==> config.mk <==
export PLATFORM = asap7
export DESIGN_NAME = wb_mem_tester
export DESIGN_NICKNAME = d
export VERILOG_FILES = /design/src/rtl/memtest_pkg.sv /design/src/rtl/memtest_checker.sv /design/src/rtl/wb_mem_tester.sv
export SDC_FILE = /design/constraint.sdc
export NUM_CORES = 1
export LEC_CHECK = 0
export ABC_CLOCK_PERIOD_IN_PS = 990
export BUFFER_PORTS_ARGS = -buffer_cell BUFx2_ASAP7_75t_R
export CAP_MARGIN = 40
export CORE_MARGIN = 1
export CORE_UTILIZATION = 40
export CORNER = BC
export DETAILED_ROUTE_END_ITERATION = 7
export GPL_ROUTABILITY_DRIVEN = 0
export PLACE_DENSITY_LB_ADDON = 0.25
export SYNTH_ARGS = -nofsm -noshare
export SYNTH_HDL_FRONTEND = slang
export SYNTH_SLANG_ARGS = --single-unit
==> constraint.sdc <==
# times in ps, capacitances in fF
create_clock -name wb_clk_i -period 990 [get_ports wb_clk_i]
set_input_delay 148.5 -clock wb_clk_i [delete_from_list [all_inputs] [get_ports wb_clk_i]]
set_output_delay 148.5 -clock wb_clk_i [all_outputs]
set_load 2 [all_outputs]
==> src/rtl/memtest_pkg.sv <==
// Shared types and constants for the Wishbone memory tester.
package memtest_pkg;

    typedef enum logic [2:0] {
        S_IDLE   = 3'd0,
        S_WR_REQ = 3'd1,
        S_WR_GAP = 3'd2,
        S_RD_REQ = 3'd3,
        S_RD_GAP = 3'd4,
        S_DONE   = 3'd5
    } state_t;

    localparam logic [1:0] MODE_WV = 2'b00;
    localparam logic [1:0] MODE_WO = 2'b01;
    localparam logic [1:0] MODE_VO = 2'b10;

    localparam logic PASS_RST = 1'b1;

endpackage

==> src/rtl/memtest_checker.sv <==
// Read-back checker: compares each acknowledged read against the expected word,
// keeps a saturating mismatch count, the first failing address and the last read word.
module memtest_checker
    import memtest_pkg::*;
#(
    parameter int AW = 32,
    parameter int DW = 32,
    parameter int CW = 16
) (
    input  logic          i_clk,
    input  logic          i_rst,
    input  logic          i_clr,
    input  logic          i_rd_stb,
    input  logic [DW-1:0] i_rd_dat,
    input  logic [DW-1:0] i_exp_dat,
    input  logic [AW-1:0] i_adr,
    output logic [CW-1:0] o_err_cnt,
    output logic [AW-1:0] o_first_err_adr,
    output logic [DW-1:0] o_last_rd_dat
);

    logic [CW-1:0] r_err_cnt;
    logic [AW-1:0] r_first_err_adr;
    logic [DW-1:0] r_last_rd_dat;
    logic          w_mismatch;

    assign w_mismatch = (i_rd_dat != i_exp_dat);

    always_ff @(posedge i_clk or posedge i_rst) begin
        if (i_rst) begin
            r_err_cnt       <= '0;
            r_first_err_adr <= '0;
            r_last_rd_dat   <= '0;
        end else if (i_clr) begin
            r_err_cnt       <= '0;
            r_first_err_adr <= '0;
        end else if (i_rd_stb) begin
            r_last_rd_dat <= i_rd_dat;
            if (w_mismatch) begin
                // A zero count marks the first mismatch of the run
                if (r_err_cnt == '0)
                    r_first_err_adr <= i_adr;
                if (r_err_cnt != '1)
                    r_err_cnt <= r_err_cnt + CW'(1);
            end
        end
    end

    assign o_err_cnt       = r_err_cnt;
    assign o_first_err_adr = r_first_err_adr;
    assign o_last_rd_dat   = r_last_rd_dat;

endmodule

==> src/rtl/wb_mem_tester.sv <==
// Wishbone master that writes seed+k over a window and reads it back for comparison.
// Optional REQ-phase ack timeout enabled by defining MEMTEST_TIMEOUT_EN.
// state    | meaning
// IDLE     | waiting for start_i
// WR_REQ   | write strobe held until ack
// WR_GAP   | one idle cycle after a write
// RD_REQ   | read strobe held until ack
// RD_GAP   | one idle cycle after a read
// DONE     | result update, one-cycle done_o
module wb_mem_tester
    import memtest_pkg::*;
#(
    parameter int AW       = 32,
    parameter int DW       = 32,
    parameter int CW       = 16,
    parameter int ADR_STEP = 1,
    parameter int TIMEOUT  = 1024
) (
    input  logic            wb_clk_i,
    input  logic            wb_rst_i,
    input  logic            start_i,
    input  logic [1:0]      mode_i,
    input  logic [AW-1:0]   base_adr_i,
    input  logic [CW-1:0]   count_i,
    input  logic [DW-1:0]   seed_i,
    output logic [AW-1:0]   wb_adr_o,
    output logic [DW-1:0]   wb_dat_o,
    input  logic [DW-1:0]   wb_dat_i,
    output logic            wb_cyc_o,
    output logic            wb_stb_o,
    output logic            wb_we_o,
    output logic [DW/8-1:0] wb_sel_o,
    input  logic            wb_ack_i,
    output logic            busy_o,
    output logic            done_o,
    output logic            pass_o,
    output logic [CW-1:0]   err_cnt_o,
    output logic [AW-1:0]   first_err_adr_o,
    output logic [DW-1:0]   last_rd_dat_o,
    output logic            timeout_o
);

    state_t        r_state;
    logic [AW-1:0] r_base;
    logic [CW-1:0] r_count;
    logic [DW-1:0] r_seed;
    logic [1:0]    r_mode;
    logic [CW-1:0] r_k;
    logic [AW-1:0] r_adr;
    logic [DW-1:0] r_dat;
    logic          r_cyc;
    logic          r_stb;
    logic          r_we;
    logic          r_busy;
    logic          r_done;
    logic          r_pass;

    logic          w_last;
    logic [CW-1:0] w_k_nxt;
    logic [AW-1:0] w_adr_nxt;
    logic [DW-1:0] w_dat_nxt;
    logic [DW-1:0] w_exp;
    logic          w_rd_stb;
    logic          w_clr;
    logic          w_timeout;
    logic [CW-1:0] w_err_cnt;

    assign w_last    = (r_k == r_count - CW'(1));
    assign w_k_nxt   = r_k + CW'(1);
    assign w_adr_nxt = r_base + AW'(w_k_nxt) * AW'(ADR_STEP);
    assign w_dat_nxt = r_seed + DW'(w_k_nxt);
    assign w_exp     = r_seed + DW'(r_k);
    assign w_rd_stb  = (r_state == S_RD_REQ) && wb_ack_i;
    assign w_clr     = (r_state == S_IDLE) && start_i;

`ifdef MEMTEST_TIMEOUT_EN
    localparam int TW = (TIMEOUT > 1) ? $clog2(TIMEOUT) : 1;
    localparam logic [TW-1:0] TMO_LD = TW'(TIMEOUT - 1);

    logic [TW-1:0] r_tmo_cnt;
    logic          r_timeout;
    logic          w_in_req;
    logic          w_tmo_hit;

    assign w_in_req  = (r_state == S_WR_REQ) || (r_state == S_RD_REQ);
    assign w_tmo_hit = (r_tmo_cnt == '0);
    assign w_timeout = r_timeout;

    // Reloaded outside REQ so every REQ entry starts a fresh TIMEOUT-cycle window
    always_ff @(posedge wb_clk_i or posedge wb_rst_i) begin
        if (wb_rst_i)
            r_tmo_cnt <= TMO_LD;
        else if (!w_in_req)
            r_tmo_cnt <= TMO_LD;
        else if (!w_tmo_hit)
            r_tmo_cnt <= r_tmo_cnt - TW'(1);
    end
`else
    assign w_timeout = 1'b0;
`endif

    always_ff @(posedge wb_clk_i or posedge wb_rst_i) begin
        if (wb_rst_i) begin
            r_state <= S_IDLE;
            r_base  <= '0;
            r_count <= '0;
            r_seed  <= '0;
            r_mode  <= MODE_WV;
            r_k     <= '0;
            r_adr   <= '0;
            r_dat   <= '0;
            r_cyc   <= 1'b0;
            r_stb   <= 1'b0;
            r_we    <= 1'b0;
            r_busy  <= 1'b0;
            r_done  <= 1'b0;
            r_pass  <= PASS_RST;
`ifdef MEMTEST_TIMEOUT_EN
            r_timeout <= 1'b0;
`endif
        end else begin
            r_done <= 1'b0;
            case (r_state)
                S_IDLE: begin
                    if (start_i) begin
                        r_base <= base_adr_i;
                        r_count <= count_i;
                        r_seed <= seed_i;
                        r_mode <= mode_i;
                        r_k <= '0;
                        r_busy <= 1'b1;
`ifdef MEMTEST_TIMEOUT_EN
                        r_timeout <= 1'b0;
`endif
                        if (count_i == '0) begin
                            r_state <= S_DONE;
                        end else begin
                            r_cyc <= 1'b1;
                            r_stb <= 1'b1;
                            r_adr <= base_adr_i;
                            if (mode_i == MODE_VO) begin
                                r_we <= 1'b0;
                                r_state <= S_RD_REQ;
                            end else begin
                                r_we <= 1'b1;
                                r_dat <= seed_i;
                                r_state <= S_WR_REQ;
                            end
                        end
                    end
                end
                S_WR_REQ: begin
                    if (wb_ack_i) begin
                        r_cyc <= 1'b0;
                        r_stb <= 1'b0;
                        r_we <= 1'b0;
                        r_state <= S_WR_GAP;
                    end
`ifdef MEMTEST_TIMEOUT_EN
                    else if (w_tmo_hit) begin
                        r_cyc <= 1'b0;
                        r_stb <= 1'b0;
                        r_we <= 1'b0;
                        r_timeout <= 1'b1;
                        r_state <= S_DONE;
                    end
`endif
                end
                S_WR_GAP: begin
                    if (w_last) begin
                        r_k <= '0;
                        if (r_mode == MODE_WO) begin
                            r_state <= S_DONE;
                        end else begin
                            r_cyc <= 1'b1;
                            r_stb <= 1'b1;
                            r_adr <= r_base;
                            r_state <= S_RD_REQ;
                        end
                    end else begin
                        r_k <= w_k_nxt;
                        r_cyc <= 1'b1;
                        r_stb <= 1'b1;
                        r_we <= 1'b1;
                        r_adr <= w_adr_nxt;
                        r_dat <= w_dat_nxt;
                        r_state <= S_WR_REQ;
                    end
                end
                S_RD_REQ: begin
                    if (wb_ack_i) begin
                        r_cyc <= 1'b0;
                        r_stb <= 1'b0;
                        r_state <= S_RD_GAP;
                    end
`ifdef MEMTEST_TIMEOUT_EN
                    else if (w_tmo_hit) begin
                        r_cyc <= 1'b0;
                        r_stb <= 1'b0;
                        r_timeout <= 1'b1;
                        r_state <= S_DONE;
                    end
`endif
                end
                S_RD_GAP: begin
                    if (w_last) begin
                        r_state <= S_DONE;
                    end else begin
                        r_k <= w_k_nxt;
                        r_cyc <= 1'b1;
                        r_stb <= 1'b1;
                        r_adr <= w_adr_nxt;
                        r_state <= S_RD_REQ;
                    end
                end
                S_DONE: begin
                    r_done <= 1'b1;
                    r_pass <= (w_err_cnt == '0) && !w_timeout;
                    r_busy <= 1'b0;
                    r_state <= S_IDLE;
                end
                default: r_state <= S_IDLE;
            endcase
        end
    end

    memtest_checker #(
        .AW(AW),
        .DW(DW),
        .CW(CW)
    ) u_checker (
        .i_clk           (wb_clk_i),
        .i_rst           (wb_rst_i),
        .i_clr           (w_clr),
        .i_rd_stb        (w_rd_stb),
        .i_rd_dat        (wb_dat_i),
        .i_exp_dat       (w_exp),
        .i_adr           (r_adr),
        .o_err_cnt       (w_err_cnt),
        .o_first_err_adr (first_err_adr_o),
        .o_last_rd_dat   (last_rd_dat_o)
    );

    assign wb_adr_o  = r_adr;
    assign wb_dat_o  = r_dat;
    assign wb_cyc_o  = r_cyc;
    assign wb_stb_o  = r_stb;
    assign wb_we_o   = r_we;
    assign wb_sel_o  = '1;
    assign busy_o    = r_busy;
    assign done_o    = r_done;
    assign pass_o    = r_pass;
    assign err_cnt_o = w_err_cnt;
    assign timeout_o = w_timeout;

endmodule

==> results.md, run 1 <==
- Sw Pwr: 1.00 mW
- Worst path required time: 1040 ps
- Post-synth ARST share: 100%
- Seq pwr share: 31.0%
- Via count: 20208
- Status: completed
- Max Clk Rate: 1600 MHz
- Hold Violations, Final: 0
- TritonCTS clock tree: done
- Slew headroom: 44.0%
- Core ar.: 661 sq um
- Largest net degree at the start of global routing: 72
- WL M4: 621 um
- Part of the Yosys area used for sequential elements: 35.6%
- Crit path cell chain: NOR2x1 -> FAx1 -> MAJx2 -> MAJx2 -> OAI21x1 -> AO22x1 -> AOI21x1 -> XNOR2x2 -> OR5x1 -> OR5x1 -> OR4x1 -> BUFx3 -> NAND2x1 -> AO21x1
- Crit Path Max Fanout: 57
- Final ANT Viol Nets: 0
- N_diodes: 0
- Leak: 173 nW
- Clock share of power: 12.8%
- Synth unique cells: 46
- Synth Area per Inst: 0.134 sq um
- Final TNS setup: 0 ps
- Commonest cells post-synth: DFFASRHQNx1 (250), INVx1 (227), OA21x2 (182)
- Clock slew at reported path FFs: 13 ps
- Initial core utilization: 40.3%
- Pre-antenna DRT Iters: 4
- Die area: 772 sq um
- Setup Crit Path Kind: reg2reg
- DIE WIDTH: 27.8 um
- First-pass GRT wire length: 10.2 mm
- CTS Hold Bufs: 0
- Area Overhead vs Synth: 13.9%
- Post-DP HPWL: 5.27 mm
- Unrepaired setup endpoints after global routing: no
- Max clock buf depth: 3
- Max Clock Skew: 6.95 ps
- Post-synth top flop: DFFASRHQNx1
- Int Pwr: 1.52 mW
- I/O pin count: 273
- Final Instance Area: 303 sq um
- Power per cell area: 8330 nW/um^2
- Number of port buffers: 267
- CP max stage delay: 113 ps
- Yosys reg bits: 250
- Min Hold Slack: 38.8 ps
- Vias per cell: 7.63
- DRT M2 WL: 2.71 mm
- Die Y: 27.8 um
- Vias in the first global route: 18212
- H-tree depth: 1
- M3 WL: 3.24 mm
- Clock sinks: 250
- Inserted Clock Buffers: 16
- Worst Path Buf+Inv: 1
- Post-route DRC: 0
- Sw Share: 39.7%
- Placed cell area: 296 sq um
- Slew @ Worst Pin: 179 ps
- Max-cap violation count: 0
- Rows: 95
- Ys Warns: 1
- Tcrit/Tclk final: 63.1%
- Later-pin clock latency in the skew report: 68 ps
- Critical path startpoint category: flip-flop
- Cell with the most instances after synthesis: DFFASRHQNx1
- Mapped Area: 266 sq um
- Gate count of the mapped netlist: 1989
- Starting DRT DRC Count: 475
- Area share of the largest cell type after synthesis: 35.6%
- Share of cells above drive strength 1: 39.8%
- Congestion Overflow GR: 0
- Crit. End Element: flip-flop
- Synth area leaders: DFFASRHQNx1 (36%), XNOR2x2 (7.1%), OA21x2 (7.0%), AO21x1 (3.9%), NAND2x1 (3.9%)
- Setup violations, final: 0
- Fill cell count: 3421
- Total setup buffers inserted after CTS: 0
- Crit path DAT: 674 ps
- Critical Path Slowest Stage Cell: NAND2x1
- Storage element area: 94.8 sq um
- Final Max Tran Viols: 0
- Routed WL per cell: 2.60 um
- Largest delay share family, worst path: simple AND/OR/NAND/NOR gates
- Total track usage: 10.4%
- Multi-input gate area: 150 sq um
- Final Critical Period: 624 ps
- Hold WC Path Type: reg2reg
- Synth area leader: DFFASRHQNx1
- Final WL: 6.90 mm
- Resized cells post-CTS: 0
- Clock root buffer: BUFx8
- Combinational power share: 56.2%
- Max VDD drop: 2.37 mV
- # nets final: 2520
## state kept, by name, summed over array words and instances (netlist names)
register / flops
done_o: 1
busy_o: 1
r_state: 3
pass_o: 1
wb_we_o: 1
u_checker.o_err_cnt: 16
r_base: 32
wb_stb_o: 1
u_checker.o_last_rd_dat: 32
wb_adr_o: 32
r_seed: 32
u_checker.o_first_err_adr: 32
r_count: 16
r_mode: 2
wb_dat_o: 32
r_k: 16
## per-layer routing
metal	share of wire (%)	global-route usage (%)
M2	39	25.0
M3	47	20.6
M4	9.0	2.29
M5	4.8	2.97
M6	0	0
M7	0	0
## cells by family (layout without fill, tap and decap cells)
family	after synthesis	after routing	synth area share [%]
and+or+nand+nor	645	645	22.5
adders and majority gates	30	30	1.53
buffers and inverters	372	540	7.86
other	2	255	0.0329
DFF	250	250	35.6
AOI/OAI and AO/OA	525	525	22.5
xor gates and xnor gates	165	165	9.95
## metrics by stage
stage / utilization, % / std cells / power, mW / setup slack, ps
after floorplan: - / 2242 / 1.97 / 195
after global placement: 44.4 / 2610 / 2.18 / 392
after detailed placement: 44.8 / 2620 / 2.20 / 387
after CTS: 45.9 / 2648 / 2.53 / 380
after global routing: 45.9 / 2648 / 2.61 / 346
final: 45.9 / 2648 / 2.52 / 366
## worst paths after layout
path | cells after the start | to | start | slack, ps
setup / recovery | 14 | u_checker.o_first_err_adr[28] | r_k[0] | 366
hold / removal | 1 | busy_o | busy_o | 39
setup reg to reg | 14 | u_checker.o_first_err_adr[28] | r_k[0] | 366
hold reg to reg | 1 | busy_o | busy_o | 39
max in group asynchronous | 5 | pass_o | wb_rst_i | 717
min in group asynchronous | 2 | u_checker.o_last_rd_dat[25] | wb_rst_i | 93
## cell type report
cell class	count	area share [%]
multi-input cells	1365	49.6
flip-flops and latches	250	31.3
repair buffers	285	7.54
tie cells	255	3.68
inverters	227	3.29
well taps	238	2.29
clock buffers	21	1.94
clock inverters	7	0.366
## placed cells by master (no fill, tap or decap), types with 4 or more instances in the layout
master       Yosys  layout
BUFx2          134     267
TIEHIx1          1     254
DFFASRHQNx1    250     250
INVx1          227     226
OA21x2         182     182
AO21x1         119     119
NAND2x1        118     117
XNOR2x2        117     117
OR2x2          111     111
AND3x1         106     106
AND2x2          80      80
OR3x1           71      71
XOR2x2          47      47
OA211x2         46      46
OR4x1           42      42
AOI21x1         39      39
NOR2x1          37      37
OAI21x1         29      29
MAJx2           28      28
OR5x1           27      27
AND4x1          24      24
AO221x1         24      24
BUFx16f          0      19
NOR3x1          14      14
OAI22x1         14      14
AO22x1          13      13
AO32x1          12      12
AND5x1          10      10
OA31x2           8       8
AOI211x1         7       7
BUFx3            6       7
AOI22x1          6       6
AO211x2          6       6
AO31x2           6       6
OA22x2           5       5
NAND3x1          4       4
BUFx8            0       4
## power by group through the flow
stage | registers, mW | clock network, mW | logic (mW)
after floorplan | 0.712 | 0 | 1.25
final | 0.783 | 0.323 | 1.42
after global placement | 0.789 | 0 | 1.39
after CTS | 0.782 | 0.328 | 1.42
after detailed placement | 0.791 | 0 | 1.41
after global routing | 0.793 | 0.339 | 1.48
Power figures use the tool's default switching activity.
==> run 2, diff against run 1 <==
--- a/config.mk
+++ b/config.mk
@@ -5,7 +5,7 @@
 export SDC_FILE = /design/constraint.sdc
 export NUM_CORES = 1
 export LEC_CHECK = 0
-export ABC_CLOCK_PERIOD_IN_PS = 990
+export ABC_CLOCK_PERIOD_IN_PS = 632
 export BUFFER_PORTS_ARGS = -buffer_cell BUFx2_ASAP7_75t_R
 export CAP_MARGIN = 40
 export CORE_MARGIN = 1
==> constraint.sdc (replaced) <==
# times in ps, capacitances in fF
create_clock -name wb_clk_i -period 632 [get_ports wb_clk_i]
set_input_delay 94.8 -clock wb_clk_i [delete_from_list [all_inputs] [get_ports wb_clk_i]]
set_output_delay 94.8 -clock wb_clk_i [all_outputs]
set_load 2 [all_outputs]
==> run 2 against run 1 <==
Compared with the run above: sequential power up 56%; flip-flop and latch count unchanged; design area down 0.34%; non-clock buffer count unchanged; routed wire length down 0.12%; setup slack worse by 280 ps; critical path depth unchanged; critical endpoint is now u_checker.o_err_cnt[9].
==> results.md, run 2 (synthesis gave the netlist of run 1 again) <==
- Status: completed
- Via count: 20339
- Critical Path Start: r_k[1]
- Storage element area: 94.8 sq um
- Largest net degree at the start of global routing: 97
- Highest-count cells in the layout ignoring fill and taps: BUFx2 (268), TIEHIx1 (254), DFFASRHQNx1 (250), INVx1 (226), OA21x2 (182)
- Final Max Tran Viols: 0
- Unrepaired setup endpoints after global routing: no
- Multi-input gate area: 150 sq um
- Slew @ Worst Pin: 233 ps
- Clock share of power: 12.6%
- Starting DRT DRC Count: 528
- Setup violations, final: 0
- Number of port buffers: 267
- WL M4: 609 um
- Pwr Total: 3.93 mW
- Hold Violations, Final: 0
- Routed WL per cell: 2.60 um
- Max Clk Rate: 1830 MHz
- Hold WC Path Type: reg2reg
- Post-route DRC: 0
- Resized cells post-CTS: 0
- Setup Crit Path Kind: reg2reg
- Vias in the first global route: 18469
- Sw Share: 39.7%
- Post-DP HPWL: 5.22 mm
- Total track usage: 10.4%
- Crit path cell chain: INVx1 -> FAx1 -> MAJx2 -> MAJx2 -> OAI21x1 -> AO22x1 -> AOI21x1 -> XNOR2x2 -> OR5x1 -> OR5x1 -> OR4x1 -> BUFx3 -> NAND3x1 -> OA211x2
- Seq pwr share: 31.0%
- Critical Path End: u_checker.o_err_cnt[9]
- Clock root buffer: BUFx8
- Total setup buffers inserted after CTS: 0
- CTS Hold Bufs: 0
- # nets final: 2520
- Critical path startpoint category: flip-flop
- CP max stage delay: 79 ps
- Reg2Reg Launch Point: r_k[1]
- Area Overhead vs Synth: 13.5%
- Final Instance Area: 302 sq um
- Final WL: 6.89 mm
- Later-pin clock latency in the skew report: 67 ps
- Final Critical Period: 546 ps
- N_diodes: 0
- Congestion Overflow GR: 0
- Tcrit/Tclk final: 86.4%
- Initial core utilization: 40.3%
- R2R Setup Slk: 86 ps
- DRT M2 WL: 2.67 mm
- Max clock buf depth: 3
- Crit Path Max Fanout: 56
- Int Pwr: 2.37 mW
- Slew headroom: 27.3%
- Combinational power share: 56.3%
- Final ANT Viol Nets: 0
- Max-cap violation count: 0
- Most common cell after layout, fill and taps aside: BUFx2
- Pre-CTS setup slack: 95.6 ps
- Placed cell area: 295 sq um
- Clock slew at reported path FFs: 13 ps
- Worst path required time: 681 ps
- Vias per cell: 7.68
- I/O pin count: 273
- Die area: 772 sq um
- Critical Path Slowest Stage Cell: DFFASRHQNx1
- Worst Reg-to-Reg Cells: 14
- Crit. End Element: flip-flop
- Share of cells above drive strength 1: 39.8%
- M3 WL: 3.33 mm
- Leak: 172 nW
- Rows: 95
- Max VDD drop: 3.95 mV
- Fill cell count: 3492
- Final setup margin: 85.9 ps
- TritonCTS clock tree: done
- Clock sinks: 250
- Inserted Clock Buffers: 16
- Pre-antenna DRT Iters: 4
- Die Y: 27.8 um
- H-tree depth: 1
- Power per cell area: 13000 nW/um^2
- First-pass GRT wire length: 10.3 mm
- Max Clock Skew: 6.22 ps
- Sw Pwr: 1.56 mW
- Reg2reg end: u_checker.o_err_cnt[9]
- Final TNS setup: 0 ps
- Crit path DAT: 595 ps
- DIE WIDTH: 27.8 um
- Core ar.: 661 sq um
## run 2: changes by cell type in the layout (fill, tap and decap cells not counted), sizes merged
cell	delta
BUF	+1
CKINVDC	-1
## run 2: layout make-up
type                    count  share of cell area (%)
multi-input cells        1365                    49.8
tie cells                 255                    3.69
flip-flops and latches    250                    31.4
clock buffers              22                    1.96
well taps                 238                    2.30
repair buffers            285                    7.33
clock inverters             6                   0.246
inverters                 227                    3.31
## run 2: worst max-delay path: cells and delay by family (launching register included)
kind	cells	cell delay [ps]
AND/OR/NAND/NOR	4	146
AO/OA/AOI/OAI	4	112
flip-flops	1	79
adder cells (fa/ha/maj)	3	76
buffers and inverters	2	70
XOR/XNOR	1	34
## run 2: how the worst min path moves through the flow
| stage | depth (start not counted) | end | from | slack, ps |
|---|---|---|---|---|
| floorplan | 1 | busy_o | busy_o | 37 |
| global placement | 1 | busy_o | busy_o | 39 |
| detailed placement | 1 | busy_o | busy_o | 38 |
| CTS | 2 | u_checker.o_last_rd_dat[25] | wb_rst_i | 36 |
| global route | 2 | u_checker.o_last_rd_dat[22] | wb_rst_i | 36 |
| finish | 1 | busy_o | busy_o | 38 |
## run 2: power by group through the flow
stage          Sequential, mW  Clock, mW  Combinational [mW]
3_5_place_dp             1.23          0                2.21
6_report                 1.22      0.497                2.22
2_1_floorplan            1.11          0                1.96
3_3_place_gp             1.23          0                2.19
4_1_cts                  1.22      0.505                2.21
5_1_grt                  1.24      0.521                2.31
## run 2: per-layer routing
layer / part of all wire (%) / vias up / GRT usage (%)
M2: 39 / 11514 / 25.4
M4: 8.8 / 218 / 1.88
M1: - / 7355 / -
M5: 4.0 / 2 / 2.45
M7: 0 / - / 0
M6: 0 / 0 / 0
M3: 48 / 1250 / 21.0
## run 2: per-stage QoR
stage	instances	util [%]	hold WS (ps)
CTS	2647	45.7	36.1
floorplan	2242	-	37.1
global placement	2615	44.5	38.7
global route	2648	45.7	36.2
finish	2648	45.7	38.4
detailed placement	2619	44.7	38.4
==> run 3, diff against run 2 <==
--- a/config.mk
+++ b/config.mk
@@ -5,12 +5,13 @@
 export SDC_FILE = /design/constraint.sdc
 export NUM_CORES = 1
 export LEC_CHECK = 0
-export ABC_CLOCK_PERIOD_IN_PS = 632
+export ABC_CLOCK_PERIOD_IN_PS = 437
 export BUFFER_PORTS_ARGS = -buffer_cell BUFx2_ASAP7_75t_R
 export CAP_MARGIN = 40
 export CORE_MARGIN = 1
 export CORE_UTILIZATION = 40
 export CORNER = BC
+export CTS_BUF_LIST = BUFx4_ASAP7_75t_R
 export DETAILED_ROUTE_END_ITERATION = 7
 export GPL_ROUTABILITY_DRIVEN = 0
 export PLACE_DENSITY_LB_ADDON = 0.25
==> constraint.sdc (replaced) <==
# times in ps, capacitances in fF
create_clock -name wb_clk_i -period 437 [get_ports wb_clk_i]
set_input_delay 65.55 -clock wb_clk_i [delete_from_list [all_inputs] [get_ports wb_clk_i]]
set_output_delay 65.55 -clock wb_clk_i [all_outputs]
set_load 2 [all_outputs]
==> run 3 against run 2 <==
Compared with the run above: fmax increased by 29%; final cell count increased by 6.4%; register-to-register slack got worse by 73 ps; die area unchanged; non-clock buffer count increased by 114; via count increased by 3.7%; critical path type unchanged; critical endpoint is now u_checker.o_first_err_adr[21]; largest power group unchanged.
==> results.md, run 3 (synthesis gave the netlist of run 1 again) <==
- Status: completed
- Final Util: 47.2%
- Unrepaired setup endpoints after global routing: no
- Clock slew at reported path FFs: 13 ps
- Dpl cells: 2687
- Vias per cell: 7.49
- Rows: 95
- Via count: 21101
- Die Y: 27.8 um
- Final ANT Viol Nets: 0
- I/O pin count: 273
- Clock sinks: 250
- Crit Path Max Fanout: 32
- # nets final: 2664
- WL M4: 717 um
- Routed WL per cell: 2.52 um
- Slew @ Worst Pin: 178 ps
- Final Max Tran Viols: 0
- Max Clk Rate: 2360 MHz
- Starting DRT DRC Count: 501
- Final TNS setup: 0 ps
- Min Hold Slack: 6.03 ps
- Hold Violations, Final: 0
- Final WL: 7.10 mm
- Crit. End Element: flip-flop
- Max clock buf depth: 3
- Reg2Reg Launch Point: r_k[1]
- Max-cap violation count: 0
- Leak: 181 nW
- R2R Setup Slk: 12 ps
- Critical path startpoint category: flip-flop
- Worst Path Buf+Inv: 3
- Later-pin clock latency in the skew report: 76 ps
- CP max stage delay: 45 ps
- Most common cell after layout, fill and taps aside: BUFx2
- DIE WIDTH: 27.8 um
- DRT M2 WL: 2.71 mm
- Total track usage: 10.7%
- Die area: 772 sq um
- Congestion Overflow GR: 0
- Area Overhead vs Synth: 17.3%
- Reg2reg end: u_checker.o_first_err_adr[21]
- Hold endpoint: r_seed[30]
- Pwr Total: 5.77 mW
- Crit path cell chain: INVx1 -> FAx1 -> MAJx2 -> MAJx2 -> OAI21x1 -> AO22x2 -> AOI21x1 -> BUFx3 -> OR4x1 -> AO222x2 -> OR5x1 -> OR4x2 -> NAND2x1 -> BUFx6f -> AO21x1
- Inserted Clock Buffers: 46
- Number of port buffers: 267
- Initial core utilization: 40.3%
- Worst Reg-to-Reg Cells: 15
- Vias in the first global route: 18874
- Most used cell, CP: MAJx2
- Largest net degree at the start of global routing: 79
- Post-DP HPWL: 5.42 mm
- Max VDD drop: 5.23 mV
- Highest-count cells in the layout ignoring fill and taps: BUFx2 (311), TIEHIx1 (254), DFFASRHQNx1 (250), INVx1 (226), OA21x2 (182)
- Hold WC Path Type: in2reg
- Worst path required time: 497 ps
- First-pass GRT wire length: 10.5 mm
- Core ar.: 661 sq um
- Crit path DAT: 484 ps
- N_diodes: 0
- M3 WL: 3.39 mm
- Tcrit/Tclk final: 97.1%
- Post-route DRC: 0
- Setup violations, final: 0
- Pre-antenna DRT Iters: 4
- Finished Layout Cells: 2818
- Hold Path Stages: 3
- Share of cells above drive strength 1: 43.8%
- Largest delay share family, worst path: simple AND/OR/NAND/NOR gates
- Hold path start: seed_i[30]
- Max Clock Skew: 6.06 ps
- TritonCTS clock tree: done
- Power per cell area: 18500 nW/um^2
- Final Critical Period: 425 ps
- H-tree depth: 2
- Clock root buffer: BUFx4
- Slew headroom: 44.3%
- Critical Path Slowest Stage Cell: DFFASRHQNx1
- Setup Crit Path Kind: reg2reg
==> run 3: how the worst max path moves through the flow <==
stage	cells past startpoint	to	from	slack (ps)
finish	15	u_checker.o_first_err_adr[21]	r_k[1]	12
global route	15	u_checker.o_first_err_adr[21]	r_k[1]	0.8
CTS	15	u_checker.o_err_cnt[1]	r_k[1]	5
detailed placement	15	u_checker.o_err_cnt[1]	r_k[1]	4
global placement	15	u_checker.o_err_cnt[1]	r_k[1]	8
floorplan	18	u_checker.o_err_cnt[1]	r_k[0]	1
==> run 3: layout make-up <==
cell class                      count  area, sq um
Fill cell                        3493          349
Sequential cell                   250         94.8
Clock buffer                       68         6.94
Timing Repair Buffer              399         31.0
Tap cell                          238         6.94
Inverter                          227         9.99
Clock inverter                     16         1.01
Tie cell                          255         11.2
Multi-Input combinational cell   1365          150
==> run 3: where the power goes <==
group          leakage, nW  internal, mW  switching, mW
Combinational          146          1.73           1.63
Clock                 5.78         0.379          0.346
Sequential            29.2          1.37          0.315
Total                  181          3.48           2.30
==> run 3: metrics by stage <==
stage          setup slack [ps]  instance area [sq um]
6_report                   12.5                    312
4_1_cts                    5.06                    310
3_3_place_gp               8.47                    301
5_1_grt                   0.752                    312
2_1_floorplan              1.36                    277
3_5_place_dp               3.60                    301
==> run 3: what timing repair did <==
item	CTS	global route
hold buffers	20	24
pin swaps	0	2
setup buffers	0	3
hold endpoints to repair	25	24
endpoints found under the setup margin	1	39
resized for setup	1	0
==> run 3: routing by layer <==
layer | part of all wire (%) | vias up | global-route usage (%)
M4 | 10 | 250 | 2.73
M1 | - | 7669 | -
M6 | 0 | 0 | 0
M7 | 0 | - | 0
M5 | 4.0 | 2 | 2.77
M2 | 38 | 11814 | 25.7
M3 | 48 | 1366 | 21.4
==> run 3: worst reg2reg max path, stage by stage (launching register included) <==
cell and delay, ps:
DFFASRHQNx1 45, INVx1 17, FAx1 22, MAJx2 25, MAJx2 22, OAI21x1 16, AO22x2 25, AOI21x1 20
BUFx3 20, OR4x1 26, AO222x2 31, OR5x1 33, OR4x2 39, NAND2x1 18, BUFx6f 22, AO21x1 28
